## config.mk

```make
export PLATFORM = asap7
export DESIGN_NAME = nibble_demux_loader_flat
export DESIGN_NICKNAME = d
export VERILOG_FILES = /design/src/rtl/nibble_demux_loader_pkg.sv /design/src/rtl/nibble_demux_loader_if.sv /design/src/rtl/nibble_demux_loader_button_debouncer.sv /design/src/rtl/nibble_demux_loader.sv /design/src/flat_wrapper.sv
export SDC_FILE = /design/constraint.sdc
export NUM_CORES = 1
export LEC_CHECK = 0
export BUFFER_PORTS_ARGS = -buffer_cell BUFx2_ASAP7_75t_R
export CAP_MARGIN = 25
export CORE_ASPECT_RATIO = 0.6
export CORE_MARGIN = 1.2
export CORE_UTILIZATION = 35
export CORNER = BC
export DETAILED_ROUTE_END_ITERATION = 8
export GPL_TIMING_DRIVEN = 0
export SYNTH_ARGS = -nofsm -noshare
export SYNTH_HDL_FRONTEND = slang
export SYNTH_SLANG_ARGS = --single-unit
export TNS_END_PERCENT = 5
```

## constraint.sdc

```tcl
# times in ps, capacitances in fF
create_clock -name clock -period 267 [get_ports clock]
set_input_delay 40.05 -clock clock [delete_from_list [all_inputs] [get_ports clock]]
set_output_delay 40.05 -clock clock [all_outputs]
set_load 3 [all_outputs]
```

## src/rtl/nibble_demux_loader_pkg.sv

```systemverilog
// Shared types and constants for the two-press nibble-to-byte loader.
package nibble_demux_loader_pkg;

  localparam int unsigned DEFAULT_DEBOUNCE_CYCLES = 1000000;

  typedef enum logic {
    WAIT_HIGH = 1'b0,
    WAIT_LOW  = 1'b1
  } state_e;

endpackage

```

## src/rtl/nibble_demux_loader_if.sv

```systemverilog
// Button/DIP inputs and the assembled-byte outputs of the nibble loader.
interface nibble_demux_loader_if;

  logic       loadButton;
  logic [3:0] nibbleIn;
  logic [3:0] nibbleHigh;
  logic [3:0] nibbleLow;
  logic [7:0] byteOut;
  logic       byteValid;
  logic       loadingHigh;

  modport master (
    output loadButton, nibbleIn,
    input  nibbleHigh, nibbleLow, byteOut, byteValid, loadingHigh
  );

  modport slave (
    input  loadButton, nibbleIn,
    output nibbleHigh, nibbleLow, byteOut, byteValid, loadingHigh
  );

endinterface

```

## src/rtl/nibble_demux_loader_button_debouncer.sv

```systemverilog
// Two-flop synchronizer, counter debouncer and rising-edge detector for a raw button.
module button_debouncer
  import nibble_demux_loader_pkg::*;
#(
  parameter int unsigned DEBOUNCE_CYCLES = DEFAULT_DEBOUNCE_CYCLES
) (
  input  logic clock,
  input  logic reset,
  input  logic rawIn,
  output logic pressPulse
);

  localparam int unsigned CNT_W = (DEBOUNCE_CYCLES > 1) ? $clog2(DEBOUNCE_CYCLES) : 1;
  localparam logic [CNT_W-1:0] CNT_LAST = CNT_W'(DEBOUNCE_CYCLES - 1);
  localparam logic [CNT_W-1:0] CNT_MAX  = '1;

  logic [1:0]       sync_q,     sync_d;
  logic             deb_q,      deb_d;
  logic             deb_prev_q, deb_prev_d;
  logic [CNT_W-1:0] cnt_q,      cnt_d;

  // NOTE: every output of this block gets a default first, so no path leaves a latch.
  always_comb begin
    sync_d     = {sync_q[0], rawIn};
    deb_d      = deb_q;
    deb_prev_d = deb_q;
    cnt_d      = cnt_q;
    if (sync_q[1] == deb_q) begin
      cnt_d = '0;
    end else if (cnt_q == CNT_LAST) begin
      deb_d = ~deb_q;
      cnt_d = '0;
    end else if (cnt_q != CNT_MAX) begin
      cnt_d = cnt_q + CNT_W'(1);
    end
  end

  // NOTE: state registers use non-blocking assignments so all flops sample pre-edge values.
  always_ff @(posedge clock or posedge reset) begin
    if (reset) begin
      sync_q     <= '0;
      deb_q      <= 1'b0;
      deb_prev_q <= 1'b0;
      cnt_q      <= '0;
    end else begin
      sync_q     <= sync_d;
      deb_q      <= deb_d;
      deb_prev_q <= deb_prev_d;
      cnt_q      <= cnt_d;
    end
  end

  // Only the press (rising) edge of the clean level loads a nibble.
  assign pressPulse = deb_q & ~deb_prev_q;

endmodule

```

## src/rtl/nibble_demux_loader.sv

```systemverilog
// Loads a byte from two debounced button presses: upper nibble first, then lower.
module nibble_demux_loader
  import nibble_demux_loader_pkg::*;
#(
  parameter int unsigned DEBOUNCE_CYCLES = DEFAULT_DEBOUNCE_CYCLES
) (
  input logic                  clock,
  input logic                  reset,
  nibble_demux_loader_if.slave bus
);

  logic       load_pulse;
  state_e     state_q,       state_d;
  logic [3:0] nibble_high_q, nibble_high_d;
  logic [3:0] nibble_low_q,  nibble_low_d;
  logic [7:0] byte_out_q,    byte_out_d;
  logic       byte_valid_q,  byte_valid_d;

  button_debouncer #(
    .DEBOUNCE_CYCLES(DEBOUNCE_CYCLES)
  ) u_button_debouncer (
    .clock      (clock),
    .reset      (reset),
    .rawIn      (bus.loadButton),
    .pressPulse (load_pulse)
  );

  always_comb begin
    state_d       = state_q;
    nibble_high_d = nibble_high_q;
    nibble_low_d  = nibble_low_q;
    byte_out_d    = byte_out_q;
    byte_valid_d  = 1'b0;
    case (state_q)
      WAIT_HIGH: begin
        if (load_pulse) begin
          nibble_high_d = bus.nibbleIn;
          state_d       = WAIT_LOW;
        end
      end
      WAIT_LOW: begin
        // The byte is assembled from the live switches, not the not-yet-updated low register.
        if (load_pulse) begin
          nibble_low_d = bus.nibbleIn;
          byte_out_d   = {nibble_high_q, bus.nibbleIn};
          byte_valid_d = 1'b1;
          state_d      = WAIT_HIGH;
        end
      end
      default: state_d = WAIT_HIGH;
    endcase
  end

  always_ff @(posedge clock or posedge reset) begin
    if (reset) begin
      state_q       <= WAIT_HIGH;
      nibble_high_q <= '0;
      nibble_low_q  <= '0;
      byte_out_q    <= '0;
      byte_valid_q  <= 1'b0;
    end else begin
      state_q       <= state_d;
      nibble_high_q <= nibble_high_d;
      nibble_low_q  <= nibble_low_d;
      byte_out_q    <= byte_out_d;
      byte_valid_q  <= byte_valid_d;
    end
  end

  assign bus.nibbleHigh  = nibble_high_q;
  assign bus.nibbleLow   = nibble_low_q;
  assign bus.byteOut     = byte_out_q;
  assign bus.byteValid   = byte_valid_q;
  assign bus.loadingHigh = (state_q == WAIT_HIGH);

endmodule
```

## src/flat_wrapper.sv

```systemverilog
// flat-port wrapper written by rule: the top's interface ports become plain ports
module nibble_demux_loader_flat import nibble_demux_loader_pkg::*;
#(
  parameter int unsigned DEBOUNCE_CYCLES = DEFAULT_DEBOUNCE_CYCLES
)
  (clock, reset, bus_loadButton, bus_nibbleIn, bus_nibbleHigh, bus_nibbleLow, bus_byteOut, bus_byteValid, bus_loadingHigh);
  nibble_demux_loader_if bus_i ();
  input logic clock;
  input logic reset;
  input wire logic [$bits(bus_i.loadButton)-1:0] bus_loadButton;
  input wire logic [$bits(bus_i.nibbleIn)-1:0] bus_nibbleIn;
  output wire logic [$bits(bus_i.nibbleHigh)-1:0] bus_nibbleHigh;
  output wire logic [$bits(bus_i.nibbleLow)-1:0] bus_nibbleLow;
  output wire logic [$bits(bus_i.byteOut)-1:0] bus_byteOut;
  output wire logic [$bits(bus_i.byteValid)-1:0] bus_byteValid;
  output wire logic [$bits(bus_i.loadingHigh)-1:0] bus_loadingHigh;
  assign bus_i.loadButton = bus_loadButton;
  assign bus_i.nibbleIn = bus_nibbleIn;
  assign bus_nibbleHigh = bus_i.nibbleHigh;
  assign bus_nibbleLow = bus_i.nibbleLow;
  assign bus_byteOut = bus_i.byteOut;
  assign bus_byteValid = bus_i.byteValid;
  assign bus_loadingHigh = bus_i.loadingHigh;
  nibble_demux_loader #(.DEBOUNCE_CYCLES(DEBOUNCE_CYCLES)) u_core (.clock(clock), .reset(reset), .bus(bus_i));
endmodule
```

==> out/results.ini, run 1 <==
[clocking]
cts_tree = done
clock-sinks = 38
cts_buffers = 5
h-tree-depth = 2
cts.clk_slew.worst_paths_ps = 15
cts_setup_buffers = 0
cts_resized = 0
clock_latency_ps = 41
cts-root-buf = BUFx4
max-clock-path-buffers = 2

[routing]
avgRoutedWirePerCell_um = 1.62
route.detailed.drc = 0
wirelength_um = 513
drtIter0Drc = 41
antenna_left = 0
vias = 1959
viasPerCell = 6.20
drt_pass1_iterations = 3

[global_routing]
grt_max_degree = 21
overflow = 0
grt_pass1_vias = 1663
grt_pass1_wl_um = 808
grtUsageTotal_pct = 4.96

[die]
initial_core_util_pct = 36.7
coreArea_um2 = 78.7
ios = 25
dieArea_um2 = 133
num_rows = 25
die_x_um = 14.1
die_y_um = 9.44

[timing]
rsz0062_at_grt = false
setup_violations = 0
hold_viol_final = 0
max-slew-margin-rel_pct = 57.4
setup_tns_ps = 0
worst_slew_pin_slew_ps = 136
drv_slew = 0
min_period_ps = 234
fin_crit_sh_pct = 87.7
clock_skew_ps = 2.16
clock.fmax_mhz = 4270

[power_and_ir_drop]
p_leak_nw = 17.8
ir_drop_mv = 1.91
p_per_area_nw_per_um2 = 7920

[logic_synthesis]
yosysTopAreaCell = DFFASRHQNx1
syn_avg_cell_area_um2 = 0.147
synth_seq_area_share_pct = 49.8
yosys-top-cells-area = DFFASRHQNx1, OA21x2, INVx1, NAND2x1, OR3x1
synth_flop_cell = DFFASRHQNx1
synth-warning-count = 1
synth_area_um2 = 28.9
synthArstFlopShare_pct = 100
synth_top_area_share_pct = 49.8
synthCells = 197
synth-seq-cells = 38
ys_types = 29

[place]
portBuffers = 24
dpl_cell_area_um2 = 34.0
place.gp.congestion = 0.552
hpwl_um = 389

[finish]
drive_gt1_share_pct = 34.6
fin_area_um2 = 34.8
fin_nets = 274
areaGrowthSynthToFinish_pct = 20.2
finish.utilization_pct = 44.2
antennaDiodeCount = 0
final_cell_mix = DFFASRHQNx1, TIEHIx1, BUFx2

[min_path]
hp-class = in2reg
holdPathStages = 2
holdPathEnd = u_core.u_button_debouncer.sync_q[0]$_DFF_PP0_
hp-start = bus_loadButton

[critical_path]
reg2regPathDepth = 6
rr_startpoint = u_core.u_button_debouncer.cnt_q[1]$_DFFE_PP0P_
reg2reg_setup_slack_ps = 33
critPathKind = reg2reg
critPathArrivalTime_ps = 263
startpoint_type = flip-flop
critPathCaptureType = flip-flop
critical_path_peak_fanout = 9
reg2reg_to = u_core.u_button_debouncer.cnt_q[18]$_DFFE_PP0P_
required_ps = 296

[flow_run]
drv_cap = 0

[status]
status = finished clean

## timing repair
action / CTS / global route
hold endpoints to repair: 1 / 0
setup endpoints to repair: 0 / 0
hold buffers: 1 / 0
## power breakdown
part	internal [mW]	total, mW	switching (mW)
Sequential	0.122	0.124	0.00177
Clock	0.0618	0.128	0.0658
Combinational	0.00799	0.0239	0.0159
## per-stage QoR
stage | worst slack, ps | power, mW | hold slack (ps) | cells
after floorplan | 44.2 | 0.145 | 30.1 | 234
after global placement | 36.5 | 0.149 | 31.0 | 308
after detailed placement | 36.8 | 0.151 | 31.8 | 309
after CTS | 33.6 | 0.279 | 6.70 | 316
after global routing | 27.4 | 0.288 | 5.65 | 316
final | 32.9 | 0.275 | 8.22 | 316
## flip-flops by register name, summed over array words and instances, names as in the netlist
name,flops
u_core.state_q,1
u_core.u_button_debouncer.deb_prev_q,1
u_core.u_button_debouncer.cnt_q,20
u_core.u_button_debouncer.sync_q,2
u_core.bus.nibbleHigh,4
u_core.bus.byteOut,8
u_core.bus.byteValid,1
u_core.u_button_debouncer.deb_prev_d,1
## critical path, cell delays in order (launching register included)
cell	delay (ps)
DFFASRHQNx1	57
OR5x1	38
BUFx6f	17
OR3x2	32
OR5x1	36
XOR2x2	25
AND2x2	14
## logic make-up (layout without fill, tap and decap cells)
family	Yosys count	in the layout	share of synthesized area [%]
other cells	1	38	0.151
compound gates	34	34	12.0
flops	38	38	49.8
simple gates	72	72	24.2
xor+xnor	10	10	5.54
buf+inv	42	74	8.32
## layout make-up
type	instances	area (um^2)
fill	420	44.0
sequential	38	14.4
multi-input combinational	116	12.1
timing repair buffer	26	2.08
tie	38	1.66
tap	50	1.46
inverter	30	1.31
buffer	12	1.09
clock buffer	6	0.685
## Yosys cell counts (2+ instances only)
cell         count
BUFx2            9
AO21x1          10
XOR2x2           6
OR3x2            2
DFFASRHQNx1     38
NOR2x1           6
AOI21x1          2
XNOR2x2          4
AO32x1           2
OR4x1            9
AND2x2           6
BUFx6f           3
AND3x1           5
OR2x2            9
OA21x2          14
OR3x1           11
OR5x1            4
NAND2x1         13
OA211x2          2
OAI21x1          4
INVx1           30
## worst max-delay path by stage
stage / from / cells after the start / slack [ps] / endpoint
finish: u_core.u_button_debouncer.cnt_q[1]$_DFFE_PP0P_ / 6 / 33 / u_core.u_button_debouncer.cnt_q[18]$_DFFE_PP0P_
detailed placement: u_core.u_button_debouncer.cnt_q[1]$_DFFE_PP0P_ / 6 / 37 / u_core.u_button_debouncer.cnt_q[18]$_DFFE_PP0P_
global placement: u_core.u_button_debouncer.cnt_q[1]$_DFFE_PP0P_ / 6 / 37 / u_core.u_button_debouncer.cnt_q[18]$_DFFE_PP0P_
global route: u_core.u_button_debouncer.cnt_q[1]$_DFFE_PP0P_ / 6 / 27 / u_core.u_button_debouncer.cnt_q[18]$_DFFE_PP0P_
floorplan: u_core.u_button_debouncer.cnt_q[1]$_DFFE_PP0P_ / 6 / 44 / u_core.u_button_debouncer.cnt_q[18]$_DFFE_PP0P_
CTS: u_core.u_button_debouncer.cnt_q[1]$_DFFE_PP0P_ / 6 / 34 / u_core.u_button_debouncer.cnt_q[18]$_DFFE_PP0P_
## per-layer routing
metal  routed length, um  track usage, %
M7                     0               0
M6                     0               0
M5                    24            2.40
M4                    42            2.04
M3                   201            7.28
M2                   245            13.0
No activity file was read; power rests on OpenSTA's default activity.
==> inputs of run 2 (changes only) <==
--- a/config.mk
+++ b/config.mk
@@ -11,6 +11,8 @@
 export CORE_MARGIN = 1.2
-export CORE_UTILIZATION = 35
+export CORE_UTILIZATION = 58
 export CORNER = BC
+export CTS_CLUSTER_SIZE = 40
 export DETAILED_ROUTE_END_ITERATION = 8
 export GPL_TIMING_DRIVEN = 0
+export PLACE_DENSITY = 0.81
 export SYNTH_ARGS = -nofsm -noshare
--- a/constraint.sdc
+++ b/constraint.sdc
@@ -4,2 +4,2 @@
 set_output_delay 40.05 -clock clock [all_outputs]
-set_load 3 [all_outputs]
+set_load 0.5 [all_outputs]
==> run 2 against run 1 <==
Non-clock buffer count stayed put. Hold slack improved by 0.20 ps. Global-route usage up 2.1 points. Utilization rose by 30 points. Clock power rose by 11%. First-iteration DRC count is 93% higher. Die area down 32%. Final cell count decreased by 3.2%. Via count increased by 0.66%. Critical path depth is the same. Sequential power hardly changed. Wire length shrank 1.6%. Critical endpoint unchanged. Largest power group unchanged.
==> out/results.ini, run 2 (same netlist as run 1, synthesis figures left out) <==
[status]
status = finished clean

[critical_path]
critical_path_peak_fanout = 9  ; unchanged
required_ps = 294  ; -2 ps
crit_path_frequent_cell = OR5x1
critPathCaptureType = flip-flop
critPathSlowestCell = DFFASRHQNx1
path_cells = OR5x1 > BUFx6f > OR3x2 > OR5x1 > XOR2x2 > AND2x2
startpoint_type = flip-flop
critPathKind = reg2reg
critPathArrivalTime_ps = 263  ; about the same
max_stage_delay_ps = 61  ; +3 ps

[timing]
setup_tns_ps = 0  ; unchanged
rsz0062_at_grt = false
drv_slew = 0  ; unchanged
clock_skew_ps = 3.95  ; +1.79 ps
fin_crit_sh_pct = 88.5  ; +0.84 points
min_period_ps = 236  ; +2.25 ps
hold_viol_final = 0  ; unchanged
max-slew-margin-rel_pct = 56.1  ; -1.4 points
clock.fmax_mhz = 4230  ; -0.95%
setup_violations = 0  ; unchanged
worst_slew_pin_slew_ps = 141  ; +4.32 ps

[finish]
regArea_um2 = 14.4  ; unchanged
drive_gt1_share_pct = 35.1  ; +0.49 points
layout_commonest_cell = BUFx2
largest_reg_flops = 20  ; unchanged
largest_register = u_core.u_button_debouncer.cnt_q
n_fill_cell = 252  ; -40%
stdcell_count = 306  ; -3.2%
areaGrowthSynthToFinish_pct = 19.4
antennaDiodeCount = 0  ; unchanged
multi_input_area_um2 = 12.1  ; unchanged
fin_nets = 274  ; unchanged
final_cell_mix = BUFx2, DFFASRHQNx1, TIEHIx1

[clocking]
cts_tree = done
cts_resized = 0  ; unchanged
clock_latency_ps = 39  ; -2 ps
cts_buffers = 5  ; unchanged
h-tree-depth = 2  ; unchanged
cts_hold_buf = 1  ; unchanged
cts_setup_buffers = 0  ; unchanged
clock-sinks = 38  ; unchanged
max-clock-path-buffers = 2  ; unchanged
cts.clk_slew.worst_paths_ps = 26  ; +11 ps
cts-root-buf = BUFx2

[routing]
wirelength_um = 505  ; -1.6%
route.detailed.drc = 0  ; unchanged
drt_pass1_iterations = 2  ; -1
antenna_left = 0  ; unchanged
avgRoutedWirePerCell_um = 1.65  ; +1.7%
vias = 1972  ; +0.66%
route.m4.wl_um = 59  ; +40%
drt-m2-wl_um = 206  ; -16%
drtIter0Drc = 79  ; +93%
m3WireLength_um = 218  ; +8.5%
viasPerCell = 6.44  ; +4.0%

[global_routing]
grt_max_degree = 23  ; +9.5%
grtUsageTotal_pct = 7.09  ; +2.1 points
grt_pass1_vias = 1670  ; +0.42%
overflow = 0  ; unchanged
grt_pass1_wl_um = 796  ; -1.5%

[place]
place.gp.congestion = 0.567  ; +2.7%
dp_cells = 297  ; -3.9%
hpwl_um = 397  ; +2.0%
portBuffers = 24  ; unchanged

[power_and_ir_drop]
p_per_area_nw_per_um2 = 8360  ; +5.5%
p_leak_nw = 17.9  ; +0.24%
ir_drop_mv = 3.29  ; +72%

[min_path]
hp-class = in2reg

[die]
die_x_um = 11.5  ; -19%
initial_core_util_pct = 62.2  ; +25 points
num_rows = 19  ; -24%
ios = 25  ; unchanged
die_y_um = 7.87  ; -17%
coreArea_um2 = 46.5  ; -41%
dieArea_um2 = 90.6  ; -32%

[flow_run]
drv_cap = 0  ; unchanged

-- run 2: cell types whose count changed in the layout (fill, tap and decap cells not counted), sizes merged --
cell and delta:
BUF +2
-- run 2: cell type report --
class	instances	area share (%)
Buffer	12	3.17
Timing Repair Buffer	26	5.87
Inverter	30	3.80
Tie cell	38	4.81
Multi-Input combinational cell	116	35.0
Tap cell	38	3.21
Sequential cell	38	41.7
Clock buffer	8	2.45
-- run 2: final timing paths --
| kind | start | to | slack (ps) | cells after the start |
|---|---|---|---|---|
| min in group asynchronous | reset | u_core.u_button_debouncer.deb_prev_q$_DFF_PP0_ | 29 | 2 |
| setup reg to reg | u_core.u_button_debouncer.cnt_q[1]$_DFFE_PP0P_ | u_core.u_button_debouncer.cnt_q[18]$_DFFE_PP0P_ | 31 | 6 |
| max in group asynchronous | reset | u_core.u_button_debouncer.cnt_q[9]$_DFFE_PP0P_ | 164 | 3 |
| setup / recovery | u_core.u_button_debouncer.cnt_q[1]$_DFFE_PP0P_ | u_core.u_button_debouncer.cnt_q[18]$_DFFE_PP0P_ | 31 | 6 |
| hold / removal | bus_loadButton | u_core.u_button_debouncer.sync_q[0]$_DFF_PP0_ | 8 | 2 |
| hold reg to reg | u_core.u_button_debouncer.sync_q[0]$_DFF_PP0_ | u_core.u_button_debouncer.sync_q[1]$_DFF_PP0_ | 32 | 1 |
-- run 2: metrics by stage --
stage / utilization (%) / setup WS (ps) / power, mW / hold slack [ps] / area [um^2]
after floorplan: - / 44.2 / 0.145 / 30.1 / 30.5
after global placement: 71.8 / 36.8 / 0.148 / 31.0 / 33.4
after detailed placement: 72.2 / 36.1 / 0.150 / 33.1 / 33.6
after CTS: 74.2 / 31.7 / 0.290 / 8.38 / 34.5
after global routing: 74.2 / 24.0 / 0.299 / 5.14 / 34.5
final: 74.2 / 30.7 / 0.289 / 8.41 / 34.5
-- run 2: report_power, final --
| group | leakage (nW) | total (mW) | internal [mW] | switching (mW) |
|---|---|---|---|---|
| Sequential | 3.84 | 0.123 | 0.121 | 0.00189 |
| Clock | 0.641 | 0.142 | 0.0721 | 0.0700 |
| Combinational | 13.4 | 0.0232 | 0.00766 | 0.0156 |
| Total | 17.9 | 0.289 | 0.201 | 0.0875 |
-- run 2: routing by layer --
layer,GRT usage [%],vias up,part of all wire [%]
M4,2.57,26,12
M1,-,746,-
M6,0,0,0
M2,17.5,1074,41
M7,0,-,0
M3,12.1,126,43
M5,2.91,0,4.0
-- run 2: critical path, delay by kind of cell (launching register included) --
family	cells	cell delay, ps
buffers and inverters	1	17
flip-flops	1	61
AND/OR/NAND/NOR	4	120
XOR/XNOR	1	25
==> inputs of run 3 (changes only) <==
RECOVER_POWER = 50   (was default)
TNS_END_PERCENT = default   (was 5)
==> run 3 against run 2 <==
Sequential power about the same. Critical endpoint unchanged. Via count increased by 0.25%. Critical path type unchanged. Clock power about the same. Hold slack about the same. Combinational power decreased by 4%.
==> out/results.ini, run 3 (same netlist as run 1, synthesis figures left out) <==
[critical_path]
required_ps = 294  ; about the same
critPathKind = reg2reg
startpoint_type = flip-flop
reg2reg_setup_slack_ps = 31  ; about the same
rr_startpoint = u_core.u_button_debouncer.cnt_q[1]$_DFFE_PP0P_
path_cells = OR5x1 > BUFx6f > OR3x2 > OR5x1 > XOR2x2 > AND2x2
reg2regPathDepth = 6  ; unchanged
critPathArrivalTime_ps = 263  ; about the same
reg2reg_to = u_core.u_button_debouncer.cnt_q[18]$_DFFE_PP0P_
critical_path_peak_fanout = 9  ; unchanged
max_stage_delay_ps = 61  ; about the same
critPathSlowestCell = DFFASRHQNx1
crit_path_frequent_cell = OR5x1
critPathCaptureType = flip-flop

[clocking]
cts_hold_buf = 1  ; unchanged
h-tree-depth = 2  ; unchanged
cts_tree = done
clock-sinks = 38  ; unchanged
max-clock-path-buffers = 2  ; unchanged
cts_setup_buffers = 0  ; unchanged
cts_buffers = 5  ; unchanged
clock_latency_ps = 40  ; about the same
cts_resized = 0  ; unchanged
cts.clk_slew.worst_paths_ps = 26  ; about the same
cts-root-buf = BUFx2

[die]
initial_core_util_pct = 62.2  ; unchanged
coreArea_um2 = 46.5  ; unchanged
dieArea_um2 = 90.6  ; unchanged
num_rows = 19  ; unchanged
die_x_um = 11.5  ; unchanged
die_y_um = 7.87  ; unchanged
ios = 25  ; unchanged

[routing]
drtIter0Drc = 79  ; unchanged
drt-m2-wl_um = 206  ; unchanged
antenna_left = 0  ; unchanged
wirelength_um = 505  ; unchanged
viasPerCell = 6.46  ; +0.25%
avgRoutedWirePerCell_um = 1.65  ; unchanged
vias = 1977  ; +0.25%
route.detailed.drc = 0  ; unchanged
route.m4.wl_um = 59  ; unchanged
drt_pass1_iterations = 2  ; unchanged
m3WireLength_um = 218  ; unchanged

[finish]
finish.utilization_pct = 73.9  ; -0.28 points
layout_commonest_cell = BUFx2
fin_area_um2 = 34.4  ; -0.38%
largest_register = u_core.u_button_debouncer.cnt_q
fin_nets = 274  ; unchanged
antennaDiodeCount = 0  ; unchanged
drive_gt1_share_pct = 35.1  ; unchanged
final_cell_mix = BUFx2, DFFASRHQNx1, TIEHIx1
largest_reg_flops = 20  ; unchanged
areaGrowthSynthToFinish_pct = 18.9

[timing]
clock.fmax_mhz = 4230  ; about the same
clock_skew_ps = 4.05  ; +0.0957 ps
setup_tns_ps = 0  ; unchanged
setup_violations = 0  ; unchanged
min_period_ps = 236  ; +0.0610 ps
max-slew-margin-rel_pct = 57.6  ; +1.5 points
hold_viol_final = 0  ; unchanged
rsz0062_at_grt = false
layout_setup_ws_ps = 30.6  ; -0.0610 ps
drv_slew = 0  ; unchanged
worst_slew_pin_slew_ps = 136  ; -4.85 ps
fin_crit_sh_pct = 88.5  ; about the same

[flow_run]
drv_cap = 0  ; unchanged

[place]
hpwl_um = 397  ; unchanged
dpl_cell_area_um2 = 33.6  ; unchanged
pre_cts_ws_ps = 36.1  ; unchanged
portBuffers = 24  ; unchanged
place.gp.congestion = 0.567  ; unchanged

[min_path]
holdPathStages = 2  ; unchanged
holdPathEnd = u_core.u_button_debouncer.sync_q[0]$_DFF_PP0_
hp-class = in2reg
hp-start = bus_loadButton

[global_routing]
overflow = 0  ; unchanged
grt_pass1_wl_um = 796  ; unchanged
grt_pass1_vias = 1670  ; unchanged
grt_max_degree = 23  ; unchanged
grtUsageTotal_pct = 7.09  ; unchanged

[status]
status = finished clean

[power_and_ir_drop]
p_per_area_nw_per_um2 = 8370  ; +0.12%
p_leak_nw = 17.7  ; -0.85%
ir_drop_mv = 3.29  ; about the same

[run 3: worst max-delay path, delay by kind of cell, from the launching register on]
family | cells | cell delay (ps)
xor+xnor | 1 | 25
buf+inv | 1 | 17
flops | 1 | 61
simple gates | 4 | 120
[run 3: routing by layer]
layer	part of all wire, %	global-route usage (%)	vias up
M1	-	-	746
M2	41	17.5	1082
M3	43	12.1	123
M4	12	2.57	26
M5	4.0	2.91	0
M6	0	0	0
M7	0	0	-
[run 3: stage by stage]
| step | power (mW) | hold WS [ps] | cells |
|---|---|---|---|
| finish | 0.288 | 8.45 | 306 |
| floorplan | 0.145 | 30.1 | 234 |
| detailed placement | 0.150 | 33.1 | 297 |
| global placement | 0.148 | 31.0 | 296 |
| CTS | 0.290 | 8.38 | 306 |
| global route | 0.298 | 5.14 | 306 |
[run 3: layout make-up]
class | count | area [um^2]
timing repair buffer | 26 | 1.90
sequential | 38 | 14.4
inverter | 30 | 1.31
tap | 38 | 1.11
multi-input combinational | 116 | 12.1
buffer | 12 | 1.09
clock buffer | 8 | 0.846
tie | 38 | 1.66
fill | 252 | 12.1
[run 3: worst max-delay path by stage]
stage                     cells after the start  slack (ps)                                           start                                         endpoint
final                                         6          31  u_core.u_button_debouncer.cnt_q[1]$_DFFE_PP0P_  u_core.u_button_debouncer.cnt_q[18]$_DFFE_PP0P_
after global routing                          6          24  u_core.u_button_debouncer.cnt_q[1]$_DFFE_PP0P_  u_core.u_button_debouncer.cnt_q[18]$_DFFE_PP0P_
after CTS                                     6          32  u_core.u_button_debouncer.cnt_q[1]$_DFFE_PP0P_  u_core.u_button_debouncer.cnt_q[18]$_DFFE_PP0P_
after detailed placement                      6          36  u_core.u_button_debouncer.cnt_q[1]$_DFFE_PP0P_  u_core.u_button_debouncer.cnt_q[18]$_DFFE_PP0P_
after global placement                        6          37  u_core.u_button_debouncer.cnt_q[1]$_DFFE_PP0P_  u_core.u_button_debouncer.cnt_q[18]$_DFFE_PP0P_
after floorplan                               6          44  u_core.u_button_debouncer.cnt_q[1]$_DFFE_PP0P_  u_core.u_button_debouncer.cnt_q[18]$_DFFE_PP0P_
[run 3: report_power, final]
group	internal, mW	switching, mW
combinational	0.00676	0.0155
sequential	0.121	0.00189
clock	0.0721	0.0702
